`src/rtl/id_ex_pipe_reg_if.sv`:
```
// ---------------------------------------------------------------------------
// id_ex_pipe_reg_if
// Bundle of every signal exchanged between the ID stage, the ID/EX pipeline
// register and the EX stage of the 5-stage MIPS core.
//
//   master : ID/EX side that supplies the decoder bundle and pipeline
//            controls, and observes the registered EX-stage fields and the
//            hazard stall.
//   slave  : the ID/EX register itself (consumes ID fields, drives EX fields).
//
// Signals
//   hold_i, flush_i                      pipeline controls
//   RegDst_i..MemRd_i, ALUOp_i           decoder control bits
//   pc4_i, rs_data_i, rt_data_i, imm_i   ID-stage data (DATA_W)
//   rs_i, rt_i, rd_i                     ID-stage register numbers (REG_W)
//   *_o                                  registered copies for EX
//   valid_o                              EX slot holds a real instruction
//   hazard_o                             combinational load-use stall
// ---------------------------------------------------------------------------
interface id_ex_pipe_reg_if #(
    parameter int DATA_W = 32,
    parameter int REG_W  = 5
);
    // Pipeline controls
    logic              hold_i;
    logic              flush_i;

    // ID-stage inputs
    logic              RegDst_i;
    logic              ALUSrc_i;
    logic              MemtoReg_i;
    logic              RegWr_i;
    logic              MemWr_i;
    logic              MemRd_i;
    logic [1:0]        ALUOp_i;
    logic [DATA_W-1:0] pc4_i;
    logic [DATA_W-1:0] rs_data_i;
    logic [DATA_W-1:0] rt_data_i;
    logic [DATA_W-1:0] imm_i;
    logic [REG_W-1:0]  rs_i;
    logic [REG_W-1:0]  rt_i;
    logic [REG_W-1:0]  rd_i;

    // EX-stage outputs
    logic              RegDst_o;
    logic              ALUSrc_o;
    logic              MemtoReg_o;
    logic              RegWr_o;
    logic              MemWr_o;
    logic              MemRd_o;
    logic [1:0]        ALUOp_o;
    logic [DATA_W-1:0] pc4_o;
    logic [DATA_W-1:0] rs_data_o;
    logic [DATA_W-1:0] rt_data_o;
    logic [DATA_W-1:0] imm_o;
    logic [REG_W-1:0]  rs_o;
    logic [REG_W-1:0]  rt_o;
    logic [REG_W-1:0]  rd_o;
    logic              valid_o;
    logic              hazard_o;

    modport master (
        output hold_i, flush_i,
        output RegDst_i, ALUSrc_i, MemtoReg_i, RegWr_i, MemWr_i, MemRd_i,
        output ALUOp_i, pc4_i, rs_data_i, rt_data_i, imm_i, rs_i, rt_i, rd_i,
        input  RegDst_o, ALUSrc_o, MemtoReg_o, RegWr_o, MemWr_o, MemRd_o,
        input  ALUOp_o, pc4_o, rs_data_o, rt_data_o, imm_o, rs_o, rt_o, rd_o,
        input  valid_o, hazard_o
    );

    modport slave (
        input  hold_i, flush_i,
        input  RegDst_i, ALUSrc_i, MemtoReg_i, RegWr_i, MemWr_i, MemRd_i,
        input  ALUOp_i, pc4_i, rs_data_i, rt_data_i, imm_i, rs_i, rt_i, rd_i,
        output RegDst_o, ALUSrc_o, MemtoReg_o, RegWr_o, MemWr_o, MemRd_o,
        output ALUOp_o, pc4_o, rs_data_o, rt_data_o, imm_o, rs_o, rt_o, rd_o,
        output valid_o, hazard_o
    );
endinterface

```
`src/rtl/id_ex_pipe_reg.sv`:
```
// ---------------------------------------------------------------------------
// id_ex_pipe_reg
// ID/EX pipeline register of the 5-stage MIPS core with the load-use hazard
// detector.  Each rising edge it either keeps its contents (hold), loads a
// bubble (flush or load-use hazard) or captures the ID-stage bundle.
//
// Ports
//   clk_i  : clock, rising edge
//   rst_i  : asynchronous, active-low reset; clears every registered field
//   bus    : id_ex_pipe_reg_if.slave -- ID inputs, EX outputs, hold/flush,
//            valid_o and the combinational hazard_o stall request
// ---------------------------------------------------------------------------
module id_ex_pipe_reg #(
    parameter int DATA_W = 32,
    parameter int REG_W  = 5
) (
    input  logic                   clk_i,
    input  logic                   rst_i,
    id_ex_pipe_reg_if.slave        bus
);

    // Registered EX-stage fields
    logic              r_RegDst;
    logic              r_ALUSrc;
    logic              r_MemtoReg;
    logic              r_RegWr;
    logic              r_MemWr;
    logic              r_MemRd;
    logic [1:0]        r_ALUOp;
    logic [DATA_W-1:0] r_pc4;
    logic [DATA_W-1:0] r_rs_data;
    logic [DATA_W-1:0] r_rt_data;
    logic [DATA_W-1:0] r_imm;
    logic [REG_W-1:0]  r_rs;
    logic [REG_W-1:0]  r_rt;
    logic [REG_W-1:0]  r_rd;
    logic              r_valid;

    logic              w_rt_nonzero;
    logic              w_rt_match;
    logic              w_hazard;
    logic              w_bubble;

    // Load-use detection looks only at the load sitting in EX and the
    // register numbers currently in ID.  Flush and hold both mask it:
    // under flush the ID instruction is being discarded anyway, and under
    // hold nothing moves so a stall request would be meaningless.
    assign w_rt_nonzero = (r_rt != '0);
    assign w_rt_match   = (r_rt == bus.rs_i) | (r_rt == bus.rt_i);
    assign w_hazard     = r_MemRd & r_valid & w_rt_nonzero & w_rt_match
                          & ~bus.flush_i & ~bus.hold_i;

    // A bubble is loaded for a flush or a hazard.  The hazard itself turns
    // off once the bubble lands (valid drops, rt clears), which limits the
    // stall to a single cycle.
    assign w_bubble = bus.flush_i | w_hazard;

    always_ff @(posedge clk_i or negedge rst_i) begin
        if (!rst_i) begin
            r_RegDst   <= 1'b0;
            r_ALUSrc   <= 1'b0;
            r_MemtoReg <= 1'b0;
            r_RegWr    <= 1'b0;
            r_MemWr    <= 1'b0;
            r_MemRd    <= 1'b0;
            r_ALUOp    <= 2'b00;
            r_pc4      <= '0;
            r_rs_data  <= '0;
            r_rt_data  <= '0;
            r_imm      <= '0;
            r_rs       <= '0;
            r_rt       <= '0;
            r_rd       <= '0;
            r_valid    <= 1'b0;
        end else if (bus.hold_i) begin
            // Freeze: every register keeps its value.
            r_RegDst   <= r_RegDst;
            r_ALUSrc   <= r_ALUSrc;
            r_MemtoReg <= r_MemtoReg;
            r_RegWr    <= r_RegWr;
            r_MemWr    <= r_MemWr;
            r_MemRd    <= r_MemRd;
            r_ALUOp    <= r_ALUOp;
            r_pc4      <= r_pc4;
            r_rs_data  <= r_rs_data;
            r_rt_data  <= r_rt_data;
            r_imm      <= r_imm;
            r_rs       <= r_rs;
            r_rt       <= r_rt;
            r_rd       <= r_rd;
            r_valid    <= r_valid;
        end else if (w_bubble) begin
            // Bubble clears data and register numbers too, so a stale rt
            // cannot re-trigger the hazard detector.
            r_RegDst   <= 1'b0;
            r_ALUSrc   <= 1'b0;
            r_MemtoReg <= 1'b0;
            r_RegWr    <= 1'b0;
            r_MemWr    <= 1'b0;
            r_MemRd    <= 1'b0;
            r_ALUOp    <= 2'b00;
            r_pc4      <= '0;
            r_rs_data  <= '0;
            r_rt_data  <= '0;
            r_imm      <= '0;
            r_rs       <= '0;
            r_rt       <= '0;
            r_rd       <= '0;
            r_valid    <= 1'b0;
        end else begin
            r_RegDst   <= bus.RegDst_i;
            r_ALUSrc   <= bus.ALUSrc_i;
            r_MemtoReg <= bus.MemtoReg_i;
            r_RegWr    <= bus.RegWr_i;
            r_MemWr    <= bus.MemWr_i;
            r_MemRd    <= bus.MemRd_i;
            r_ALUOp    <= bus.ALUOp_i;
            r_pc4      <= bus.pc4_i;
            r_rs_data  <= bus.rs_data_i;
            r_rt_data  <= bus.rt_data_i;
            r_imm      <= bus.imm_i;
            r_rs       <= bus.rs_i;
            r_rt       <= bus.rt_i;
            r_rd       <= bus.rd_i;
            r_valid    <= 1'b1;
        end
    end

    // EX-stage outputs come straight from registers.
    assign bus.RegDst_o   = r_RegDst;
    assign bus.ALUSrc_o   = r_ALUSrc;
    assign bus.MemtoReg_o = r_MemtoReg;
    assign bus.RegWr_o    = r_RegWr;
    assign bus.MemWr_o    = r_MemWr;
    assign bus.MemRd_o    = r_MemRd;
    assign bus.ALUOp_o    = r_ALUOp;
    assign bus.pc4_o      = r_pc4;
    assign bus.rs_data_o  = r_rs_data;
    assign bus.rt_data_o  = r_rt_data;
    assign bus.imm_o      = r_imm;
    assign bus.rs_o       = r_rs;
    assign bus.rt_o       = r_rt;
    assign bus.rd_o       = r_rd;
    assign bus.valid_o    = r_valid;
    assign bus.hazard_o   = w_hazard;

endmodule
```
`src/flat_wrapper.sv`:
```
// flat-port wrapper written by rule: the top's interface ports become plain ports
module id_ex_pipe_reg_flat 
#(
    parameter int DATA_W = 32,
    parameter int REG_W  = 5
)
  (clk_i, rst_i, bus_hold_i, bus_flush_i, bus_RegDst_i, bus_ALUSrc_i, bus_MemtoReg_i, bus_RegWr_i, bus_MemWr_i, bus_MemRd_i, bus_ALUOp_i, bus_pc4_i, bus_rs_data_i, bus_rt_data_i, bus_imm_i, bus_rs_i, bus_rt_i, bus_rd_i, bus_RegDst_o, bus_ALUSrc_o, bus_MemtoReg_o, bus_RegWr_o, bus_MemWr_o, bus_MemRd_o, bus_ALUOp_o, bus_pc4_o, bus_rs_data_o, bus_rt_data_o, bus_imm_o, bus_rs_o, bus_rt_o, bus_rd_o, bus_valid_o, bus_hazard_o);
  id_ex_pipe_reg_if #(.DATA_W(DATA_W), .REG_W(REG_W)) bus_i ();
  input  logic clk_i;
  input  logic rst_i;
  input wire logic [$bits(bus_i.hold_i)-1:0] bus_hold_i;
  input wire logic [$bits(bus_i.flush_i)-1:0] bus_flush_i;
  input wire logic [$bits(bus_i.RegDst_i)-1:0] bus_RegDst_i;
  input wire logic [$bits(bus_i.ALUSrc_i)-1:0] bus_ALUSrc_i;
  input wire logic [$bits(bus_i.MemtoReg_i)-1:0] bus_MemtoReg_i;
  input wire logic [$bits(bus_i.RegWr_i)-1:0] bus_RegWr_i;
  input wire logic [$bits(bus_i.MemWr_i)-1:0] bus_MemWr_i;
  input wire logic [$bits(bus_i.MemRd_i)-1:0] bus_MemRd_i;
  input wire logic [$bits(bus_i.ALUOp_i)-1:0] bus_ALUOp_i;
  input wire logic [$bits(bus_i.pc4_i)-1:0] bus_pc4_i;
  input wire logic [$bits(bus_i.rs_data_i)-1:0] bus_rs_data_i;
  input wire logic [$bits(bus_i.rt_data_i)-1:0] bus_rt_data_i;
  input wire logic [$bits(bus_i.imm_i)-1:0] bus_imm_i;
  input wire logic [$bits(bus_i.rs_i)-1:0] bus_rs_i;
  input wire logic [$bits(bus_i.rt_i)-1:0] bus_rt_i;
  input wire logic [$bits(bus_i.rd_i)-1:0] bus_rd_i;
  output wire logic [$bits(bus_i.RegDst_o)-1:0] bus_RegDst_o;
  output wire logic [$bits(bus_i.ALUSrc_o)-1:0] bus_ALUSrc_o;
  output wire logic [$bits(bus_i.MemtoReg_o)-1:0] bus_MemtoReg_o;
  output wire logic [$bits(bus_i.RegWr_o)-1:0] bus_RegWr_o;
  output wire logic [$bits(bus_i.MemWr_o)-1:0] bus_MemWr_o;
  output wire logic [$bits(bus_i.MemRd_o)-1:0] bus_MemRd_o;
  output wire logic [$bits(bus_i.ALUOp_o)-1:0] bus_ALUOp_o;
  output wire logic [$bits(bus_i.pc4_o)-1:0] bus_pc4_o;
  output wire logic [$bits(bus_i.rs_data_o)-1:0] bus_rs_data_o;
  output wire logic [$bits(bus_i.rt_data_o)-1:0] bus_rt_data_o;
  output wire logic [$bits(bus_i.imm_o)-1:0] bus_imm_o;
  output wire logic [$bits(bus_i.rs_o)-1:0] bus_rs_o;
  output wire logic [$bits(bus_i.rt_o)-1:0] bus_rt_o;
  output wire logic [$bits(bus_i.rd_o)-1:0] bus_rd_o;
  output wire logic [$bits(bus_i.valid_o)-1:0] bus_valid_o;
  output wire logic [$bits(bus_i.hazard_o)-1:0] bus_hazard_o;
  assign bus_i.hold_i = bus_hold_i;
  assign bus_i.flush_i = bus_flush_i;
  assign bus_i.RegDst_i = bus_RegDst_i;
  assign bus_i.ALUSrc_i = bus_ALUSrc_i;
  assign bus_i.MemtoReg_i = bus_MemtoReg_i;
  assign bus_i.RegWr_i = bus_RegWr_i;
  assign bus_i.MemWr_i = bus_MemWr_i;
  assign bus_i.MemRd_i = bus_MemRd_i;
  assign bus_i.ALUOp_i = bus_ALUOp_i;
  assign bus_i.pc4_i = bus_pc4_i;
  assign bus_i.rs_data_i = bus_rs_data_i;
  assign bus_i.rt_data_i = bus_rt_data_i;
  assign bus_i.imm_i = bus_imm_i;
  assign bus_i.rs_i = bus_rs_i;
  assign bus_i.rt_i = bus_rt_i;
  assign bus_i.rd_i = bus_rd_i;
  assign bus_RegDst_o = bus_i.RegDst_o;
  assign bus_ALUSrc_o = bus_i.ALUSrc_o;
  assign bus_MemtoReg_o = bus_i.MemtoReg_o;
  assign bus_RegWr_o = bus_i.RegWr_o;
  assign bus_MemWr_o = bus_i.MemWr_o;
  assign bus_MemRd_o = bus_i.MemRd_o;
  assign bus_ALUOp_o = bus_i.ALUOp_o;
  assign bus_pc4_o = bus_i.pc4_o;
  assign bus_rs_data_o = bus_i.rs_data_o;
  assign bus_rt_data_o = bus_i.rt_data_o;
  assign bus_imm_o = bus_i.imm_o;
  assign bus_rs_o = bus_i.rs_o;
  assign bus_rt_o = bus_i.rt_o;
  assign bus_rd_o = bus_i.rd_o;
  assign bus_valid_o = bus_i.valid_o;
  assign bus_hazard_o = bus_i.hazard_o;
  id_ex_pipe_reg #(.DATA_W(DATA_W), .REG_W(REG_W)) u_core (.clk_i(clk_i), .rst_i(rst_i), .bus(bus_i));
endmodule
```
`config.mk`:
```
export PLATFORM = asap7
export DESIGN_NAME = id_ex_pipe_reg_flat
export DESIGN_NICKNAME = d
export VERILOG_FILES = /design/src/rtl/id_ex_pipe_reg_if.sv /design/src/rtl/id_ex_pipe_reg.sv /design/src/flat_wrapper.sv
export SDC_FILE = /design/constraint.sdc
export NUM_CORES = 1
export LEC_CHECK = 0
export BUFFER_PORTS_ARGS = -buffer_cell BUFx2_ASAP7_75t_R
export CAP_MARGIN = 0
export CORE_UTILIZATION = 50
export CORNER = WC
export CTS_BUF_LIST = BUFx16f_ASAP7_75t_R
export DETAILED_ROUTE_END_ITERATION = 7
export PLACE_DENSITY = 0.81
export SLEW_MARGIN = 5
export SYNTH_ARGS = -nofsm -noshare
export SYNTH_HDL_FRONTEND = slang
export SYNTH_SLANG_ARGS = --single-unit
```
`constraint.sdc`:
```
# times in ps, capacitances in fF
create_clock -name clk_i -period 500 [get_ports clk_i]
set_input_delay 50 -clock clk_i [delete_from_list [all_inputs] [get_ports clk_i]]
set_output_delay 50 -clock clk_i [all_outputs]
set_load 10 [all_outputs]
```
==> results.txt, run 1 <==
----------------------------------------------------
[Run status]
  Outcome ... completed

[Timing]
  Count of endpoints failing hold in the final timing report ... 0
  Total Neg Setup Slack ... 0 ps
  Final-report setup violation count ... 0
  Worst setup margin ... 15.5 ps
  RSZ-0062 raised after global routing ... no
  Final count of pins violating max slew ... 0
  Slew at the pin closest to its max-slew limit ... 214 ps
  Headroom to the max-slew limit ... 0.331
  Fin crit period ... 484 ps
  Max Clock Freq ... 2060 MHz
  Worst clock skew ... 6.90 ps
  Final critical-path share of the clock period ... 0.969

[Cells and area]
  Fraction of final layout cells sized beyond drive strength 1 ... 0.416
  Ant. Diodes ... 0
  Post-layout net count ... 1202
  Area grow syn2layout ... 29.4%
  Total of fill cells in the finished design ... 936

[Power and ir drop]
  VDD IR max ... 3.34 mV
  LEAKAGE ... 1220 nW
  Power density over the cells ... 5740 mW/mm²
  Total power consumption of the routed design ... 0.754 mW

[Clocking]
  Bufs on Longest Clock Path ... 2
  CTS root buffer ... BUFx16f_ASAP7_75t_R
  Clock buffers created by TritonCTS ... 17
  Clock transition at the registers of the reported paths ... 19 ps
  # clock sinks ... 152
  Level count of the clock H-tree ... 4
  Clock insertion delay at the later pin of the skew report ... 82 ps
  Clock tree from TritonCTS ... done

[Floorplanning]
  Std-Cell Core Area ... 199 µm²
  Width of the die ... 16.2 µm
  # IOs ... 308
  Die height ... 16.2 µm
  Initial Util ... 0.509
  Standard-cell row count ... 52
  Floorplan die area ... 264 µm²

[Worst setup path]
  Worst Setup End Kind ... output pin
  Startpoint of the most critical register-to-register path ... u_core.bus.rt_o[3]$_DFFE_PN0N_
  Critical path launch point ... u_core.bus.rt_o[3]$_DFFE_PN0N_
  Required time reported for the critical path endpoint ... 450 ps
  Critical path peak fanout ... 4
  Crit Path Class ... flop to output pin
  FF-to-FF path depth ... 6
  Worst EP arrival ... 434 ps
  Nature of the critical path startpoint ... flop

[Routing]
  Violation count after the first detailed-routing iteration ... 352
  Routed wire per std cell ... 2.09 µm
  Antenna-violating nets left ... 0
  Avg Vias per Cell ... 6.68
  Total Routed Length ... 2430 µm
  Via count ... 7770
  First-pass iteration count of the detailed router ... 4
  Count of unresolved DRC violations after routing ... 0

[Job]
  Max-capacitance violation count ... 0

[Synth]
  Area fraction of the dominant cell type after synthesis ... 0.568
  Average cell area after synthesis ... 0.151 µm²
  Synth Instances ... 674
  Flop and latch count out of synthesis ... 152
  Unique masters post-synth ... 14
  Synth Cell Area ... 102 µm²
  Largest area contributor in the netlist ... DFFASRHQNx1_ASAP7_75t_R
  Yosys Warn Count ... 1
  Ranking of synthesized cells by area ... DFFASRHQNx1_ASAP7_75t_R 57%, AO32x1_ASAP7_75t_R 17%, BUFx2_ASAP7_75t_R 8.8%, INVx1_ASAP7_75t_R 6.6%, BUFx3_ASAP7_75t_R 6.0%
  Sequential element share of the synthesized area ... 0.568

[Global route]
  Global Route Usage Sum ... 0.110
  Number of global-route vias before repair ... 7243
  Remaining global-route overflow ... 0
  Largest net degree at the start of global routing ... 92
  Global-route wire length before repair ... 3720 µm

[Placed design]
  Minimum setup slack after placement ... 44.1 ps
  Weighted congestion reported at the end of routability-driven placement ... 0.556
  Placed wire-length estimate ... 1700 µm
  # port buffers ... 307

[Worst hold path]
  Hold-critical path depth ... 2
  Classification of the worst-slack hold path ... input port to flop
  HP Start ... bus_rt_data_i[15]

----------------------------------------------------
-- per-layer routing --
metal	up-vias	routed length (µm)	track usage	part of all wire
M1	2737	-	-	-
M2	4066	708	0.228	0.29
M3	800	1140	0.209	0.47
M4	167	410	0.0589	0.17
M5	0	168	0.0477	0.069
M6	0	0	0	0
M7	-	0	0	0
-- per-stage QoR --
step	instance area, µm²	hold WS, ps	utilization	std cells
after floorplan	108	21.8	-	825
after global placement	118	78.5	0.593	1051
after detailed placement	118	79.1	0.593	1051
after CTS	131	0.00276	0.656	1157
after global routing	131	0.0100	0.659	1164
final	131	1.25	0.659	1164
-- what timing repair did --
item                       4_1_cts  5_1_grt
gates resized for setup          1        5
hold endpoints to repair       134        7
hold buffers                    73        7
setup endpoints to repair        1       89
setup buffers                    1        0
-- cells by family after synthesis --
kind of cell | count (synthesis) | share of synthesized area
buffers and inverters | 353 | 0.235
AO/OA/AOI/OAI | 153 | 0.176
flip-flops | 152 | 0.568
XOR/XNOR | 10 | 0.0162
AND/OR/NAND/NOR | 5 | 0.00546
other | 1 | 0.000431
-- sequential cells by signal (all words and copies together), names as in the netlist, 2 cells and up --
signal / count
u_core.bus.ALUOp_o: 2
u_core.bus.imm_o: 32
u_core.bus.pc4_o: 32
u_core.bus.rd_o: 5
u_core.bus.rs_data_o: 32
u_core.bus.rs_o: 5
u_core.bus.rt_data_o: 32
u_core.bus.rt_o: 5
-- cells in the final DEF (no fill, tap or decap) --
cell / netlist / final
BUFx6f_ASAP7_75t_R: 0 / 8
OR5x1_ASAP7_75t_R: 3 / 3
INVx2_ASAP7_75t_R: 0 / 1
CKINVDCx5p33_ASAP7_75t_R: 0 / 2
INVx6_ASAP7_75t_R: 0 / 1
INVx1_ASAP7_75t_R: 153 / 155
AO22x1_ASAP7_75t_R: 1 / 1
TIEHIx1_ASAP7_75t_R: 1 / 152
INVx3_ASAP7_75t_R: 0 / 4
DFFASRHQNx1_ASAP7_75t_R: 152 / 152
BUFx5_ASAP7_75t_R: 0 / 1
NOR2x1_ASAP7_75t_R: 1 / 1
BUFx10_ASAP7_75t_R: 0 / 1
BUFx16f_ASAP7_75t_R: 0 / 17
AO32x1_ASAP7_75t_R: 151 / 151
BUFx4_ASAP7_75t_R: 0 / 1
AND5x1_ASAP7_75t_R: 1 / 1
INVx4_ASAP7_75t_R: 0 / 2
BUFx3_ASAP7_75t_R: 70 / 3
INVx5_ASAP7_75t_R: 0 / 3
BUFx2_ASAP7_75t_R: 122 / 389
XNOR2x1_ASAP7_75t_R: 3 / 3
XNOR2x2_ASAP7_75t_R: 7 / 7
AO21x2_ASAP7_75t_R: 1 / 1
-- final cells by class --
cell class	instances	area, µm²	share of cell area
timing repair buffer	403	30.2	0.230
multi-input combinational	168	20.0	0.153
sequential	152	57.6	0.439
inverter	153	6.69	0.0509
clock buffer	17	5.45	0.0415
tap	104	3.03	0.0231
tie	152	6.65	0.0506
clock inverter	15	1.68	0.0128
-- final timing paths --
path	to	slack, ps
hold reg to reg	u_core.bus.pc4_o[22]$_DFFE_PN0N_	99
hold / removal	u_core.bus.rt_data_o[15]$_DFFE_PN0N_	1
setup / recovery	bus_hazard_o	16
min in group asynchronous	u_core.bus.rt_data_o[15]$_DFFE_PN0N_	9
setup reg to reg	u_core.bus.rt_data_o[23]$_DFFE_PN0N_	20
max in group asynchronous	u_core.bus.valid_o$_DFFE_PN0N_	322
-- critical path, cell delays in order (launching register included) --
cell	delay (ps)
DFFASRHQNx1_ASAP7_75t_R	109
XNOR2x2_ASAP7_75t_R	67
OR5x1_ASAP7_75t_R	71
AO21x2_ASAP7_75t_R	44
INVx1_ASAP7_75t_R	22
BUFx6f_ASAP7_75t_R	38
-- Yosys cell counts --
cell type	count
TIEHIx1_ASAP7_75t_R	1
INVx1_ASAP7_75t_R	153
BUFx3_ASAP7_75t_R	70
XNOR2x1_ASAP7_75t_R	3
AO22x1_ASAP7_75t_R	1
BUFx12f_ASAP7_75t_R	8
AO32x1_ASAP7_75t_R	151
BUFx2_ASAP7_75t_R	122
AND5x1_ASAP7_75t_R	1
OR5x1_ASAP7_75t_R	3
AO21x2_ASAP7_75t_R	1
DFFASRHQNx1_ASAP7_75t_R	152
NOR2x1_ASAP7_75t_R	1
XNOR2x2_ASAP7_75t_R	7
-- where the power goes --
group | switching [mW] | internal [mW] | total [mW] | leakage [nW]
combinational | 0.139 | 0.0595 | 0.199 | 761
clock | 0.129 | 0.193 | 0.322 | 140
sequential | 0.00734 | 0.225 | 0.233 | 322
(Power assumes the default switching activity.)
==> run 2: changes to the inputs <==
ABC_AREA = 1   (was default)
CTS_CLUSTER_DIAMETER = 20   (was default)
PLACE_DENSITY = 0.8   (was 0.81)
SETUP_SLACK_MARGIN = 5.0   (was default)
==> results.txt, run 2 <==
----------------------------------------------------
[Synth]
  Area fraction of the dominant cell type after synthesis ... 0.527 (-0.0408)
  Cell with the most instances after synthesis ... INVx1_ASAP7_75t_R
  Synth Instances ... 819 (+22%)
  Commonest cells in the netlist ... 299 x INVx1_ASAP7_75t_R, 154 x OAI21x1_ASAP7_75t_R, 153 x NAND2x1_ASAP7_75t_R
  Ys flop type ... DFFASRHQNx1_ASAP7_75t_R
  Async S/R FF share, synth ... 1.00 (unchanged)
  Unique masters post-synth ... 17 (+3)
  Flop and latch count out of synthesis ... 152 (unchanged)
  Ranking of synthesized cells by area ... DFFASRHQNx1_ASAP7_75t_R 53%, OAI21x1_ASAP7_75t_R 16%, NAND2x1_ASAP7_75t_R 12%, INVx1_ASAP7_75t_R 12%, BUFx12f_ASAP7_75t_R 2.2%
  Largest area contributor in the netlist ... DFFASRHQNx1_ASAP7_75t_R
  Synth Cell Area ... 109 µm² (+7.8%)
  Average cell area after synthesis ... 0.134 µm² (-11%)
  Yosys Warn Count ... 1 (unchanged)
  Sequential element share of the synthesized area ... 0.527 (-0.0408)

[Clocking]
  Clock buffers created by TritonCTS ... 17 (unchanged)
  Bufs on Longest Clock Path ... 2 (unchanged)
  Clock tree from TritonCTS ... done
  Number of buffers added for setup after CTS ... 0 (-1)
  CTS root buffer ... BUFx16f_ASAP7_75t_R
  Level count of the clock H-tree ... 4 (unchanged)
  Clock transition at the registers of the reported paths ... 18 ps (about the same)
  Post-CTS sizing ... 0 (-1)
  Clock insertion delay at the later pin of the skew report ... 83 ps (about the same)
  # clock sinks ... 152 (unchanged)

[Worst setup path]
  Critical path peak fanout ... 17 (+13)
  Nature of the critical path startpoint ... flop
  Critical path, cell by cell ... XOR2x2, NAND2x1, NOR2x1, NOR2x1, OAI21x1, BUFx2, OAI21x1
  Worst EP arrival ... 538 ps (+103 ps)
  CP max-delay cell ... DFFASRHQNx1_ASAP7_75t_R
  Worst Setup End Kind ... flop
  Delay of the slowest cell on the worst path ... 118 ps (+9 ps)
  Required time reported for the critical path endpoint ... 568 ps (+118 ps)
  Crit Path Class ... flop to flop

[Timing]
  Final count of pins violating max slew ... 0 (unchanged)
  Worst clock skew ... 8.24 ps (+1.34 ps)
  RSZ-0062 raised after global routing ... no
  Count of endpoints failing hold in the final timing report ... 0 (unchanged)
  Final-report setup violation count ... 0 (unchanged)
  Final critical-path share of the clock period ... 0.940 (-0.0294)
  Fin crit period ... 470 ps (-14.7 ps)
  Total Neg Setup Slack ... 0 ps (unchanged)
  Slew at the pin closest to its max-slew limit ... 265 ps (+50.6 ps)
  Headroom to the max-slew limit ... 0.173 (-0.158)
  Max Clock Freq ... 2130 MHz (+3.1%)

[Cells and area]
  Final cell utilization of the core ... 0.732 (+0.0732)
  Number of cells in the finished layout apart from fillers ... 1548 (+33%)
  Top library cells by usage in the layout, fill and taps aside ... 460 x BUFx2_ASAP7_75t_R, 301 x INVx1_ASAP7_75t_R, 154 x OAI21x1_ASAP7_75t_R
  Most common cell after layout, fill and taps aside ... BUFx2_ASAP7_75t_R
  Fraction of final layout cells sized beyond drive strength 1 ... 0.357 (-0.0591)
  Area grow syn2layout ... 43.8%
  Post-layout net count ... 1582 (+32%)
  Ant. Diodes ... 0 (unchanged)

[Routing]
  First-pass iteration count of the detailed router ... 3 (-1)
  Count of unresolved DRC violations after routing ... 0 (unchanged)
  Via count ... 8656 (+11%)
  Routed wire per std cell ... 1.65 µm (-21%)
  Avg Vias per Cell ... 5.59 (-16%)
  Total Routed Length ... 2550 µm (+5.1%)
  Violation count after the first detailed-routing iteration ... 160 (-55%)
  Antenna-violating nets left ... 0 (unchanged)

[Floorplanning]
  Initial Util ... 0.509 (about the same)
  Floorplan die area ... 282 µm² (+6.8%)
  # IOs ... 308 (unchanged)
  Standard-cell row count ... 54 (+3.8%)
  Die height ... 16.8 µm (+3.3%)
  Width of the die ... 16.8 µm (+3.3%)
  Std-Cell Core Area ... 215 µm² (+7.8%)

[Run status]
  Outcome ... completed

[Global route]
  Largest net degree at the start of global routing ... 87 (-5.4%)
  Number of global-route vias before repair ... 8600 (+19%)
  Remaining global-route overflow ... 0 (unchanged)
  Global-route wire length before repair ... 4140 µm (+11%)
  Global Route Usage Sum ... 0.113 (+0.00362)

[Power and ir drop]
  Power density over the cells ... 5050 mW/mm² (-12%)
  Clock group share of total power ... 0.407 (-0.020)
  Switching portion of total power ... 0.384 (+0.0197)
  LEAKAGE ... 1590 nW (+30%)
  Internal power component ... 0.487 mW (+2.0%)
  Combinational Power Share ... 0.300 (+0.036)
  VDD IR max ... 2.89 mV (-14%)
  Power dissipated by switching net loads ... 0.305 mW (+11%)
  Share of power burned in registers ... 0.293 (-0.016)

[Worst hold path]
  Classification of the worst-slack hold path ... input port to flop

[Job]
  Max-capacitance violation count ... 0 (unchanged)

[Placed design]
  Weighted congestion reported at the end of routability-driven placement ... 0.566 (+1.7%)
  Number of instances in the placed design ... 1367 (+30%)
  # port buffers ... 307 (unchanged)
  Placed wire-length estimate ... 1860 µm (+9.6%)

----------------------------------------------------
run 2: power groups by stage:
stage | Sequential (mW) | Clock (mW) | Combinational, mW
3_5_place_dp | 0.236 | 0 | 0.220
6_report | 0.233 | 0.323 | 0.238
2_1_floorplan | 0.235 | 0 | 0.168
4_1_cts | 0.233 | 0.327 | 0.237
5_1_grt | 0.234 | 0.335 | 0.247
3_3_place_gp | 0.236 | 0 | 0.219
run 2: metal layers:
| metal | share of wire | vias up | wire [µm] | GRT usage |
|---|---|---|---|---|
| M7 | 0 | - | 0 | 0 |
| M6 | 0 | 0 | 0 | 0 |
| M5 | 0.043 | 0 | 110 | 0.0351 |
| M4 | 0.18 | 151 | 457 | 0.0666 |
| M3 | 0.47 | 737 | 1200 | 0.219 |
| M2 | 0.31 | 4412 | 786 | 0.240 |
| M1 | - | 3356 | - | - |
run 2: cell families after synthesis:
family | synth area share
compound gates | 0.167
xor+xnor | 0.0103
buf+inv | 0.162
flops | 0.527
other cells | 0.000400
simple gates | 0.133
run 2: through the flow:
step           cell area (µm²)  setup slack, ps  hold WS [ps]  power, mW
2_1_floorplan              116             66.8          21.8      0.404
3_3_place_gp               139             38.6          81.3      0.455
3_5_place_dp               139             37.5          82.0      0.457
4_1_cts                    157             27.5        0.0542      0.797
5_1_grt                    157             9.08         0.435      0.816
6_report                   157             30.2          2.08      0.794
run 2: timing repair:
action,in CTS,in global routing
hold buffers,147,0
endpoints found under the hold margin,147,0
endpoints found under the setup margin,0,0
run 2: worst paths after layout:
path | startpoint | end | slack, ps | cells past startpoint
min in group asynchronous | rst_i | u_core.bus.rs_data_o[16]$_DFFE_PN0N_ | 9 | 2
max in group asynchronous | rst_i | u_core.bus.rs_o[0]$_DFFE_PN0N_ | 303 | 3
setup / recovery | u_core.bus.rt_o[3]$_DFFE_PN0N_ | u_core.bus.MemWr_o$_DFFE_PN0N_ | 30 | 7
hold reg to reg | u_core.bus.valid_o$_DFFE_PN0N_ | u_core.bus.valid_o$_DFFE_PN0N_ | 84 | 1
hold / removal | bus_rs_i[1] | u_core.bus.rs_o[1]$_DFFE_PN0N_ | 2 | 3
setup reg to reg | u_core.bus.rt_o[3]$_DFFE_PN0N_ | u_core.bus.MemWr_o$_DFFE_PN0N_ | 30 | 7
run 2: layout make-up:
class / instances / area, µm²
Clock buffer: 17 / 5.45
Fill cell: 977 / 57.6
Tap cell: 108 / 3.15
Tie cell: 152 / 6.65
Inverter: 304 / 13.4
Multi-Input combinational cell: 328 / 34.0
Sequential cell: 152 / 57.6
Clock inverter: 15 / 1.52
Timing Repair Buffer: 472 / 35.6
run 2: critical path, delay by kind of cell (launching register included):
kind            cells  cell delay [ps]
flops               1              118
buf+inv             1              108
compound gates      2               99
xor+xnor            1               65
simple gates        3               61
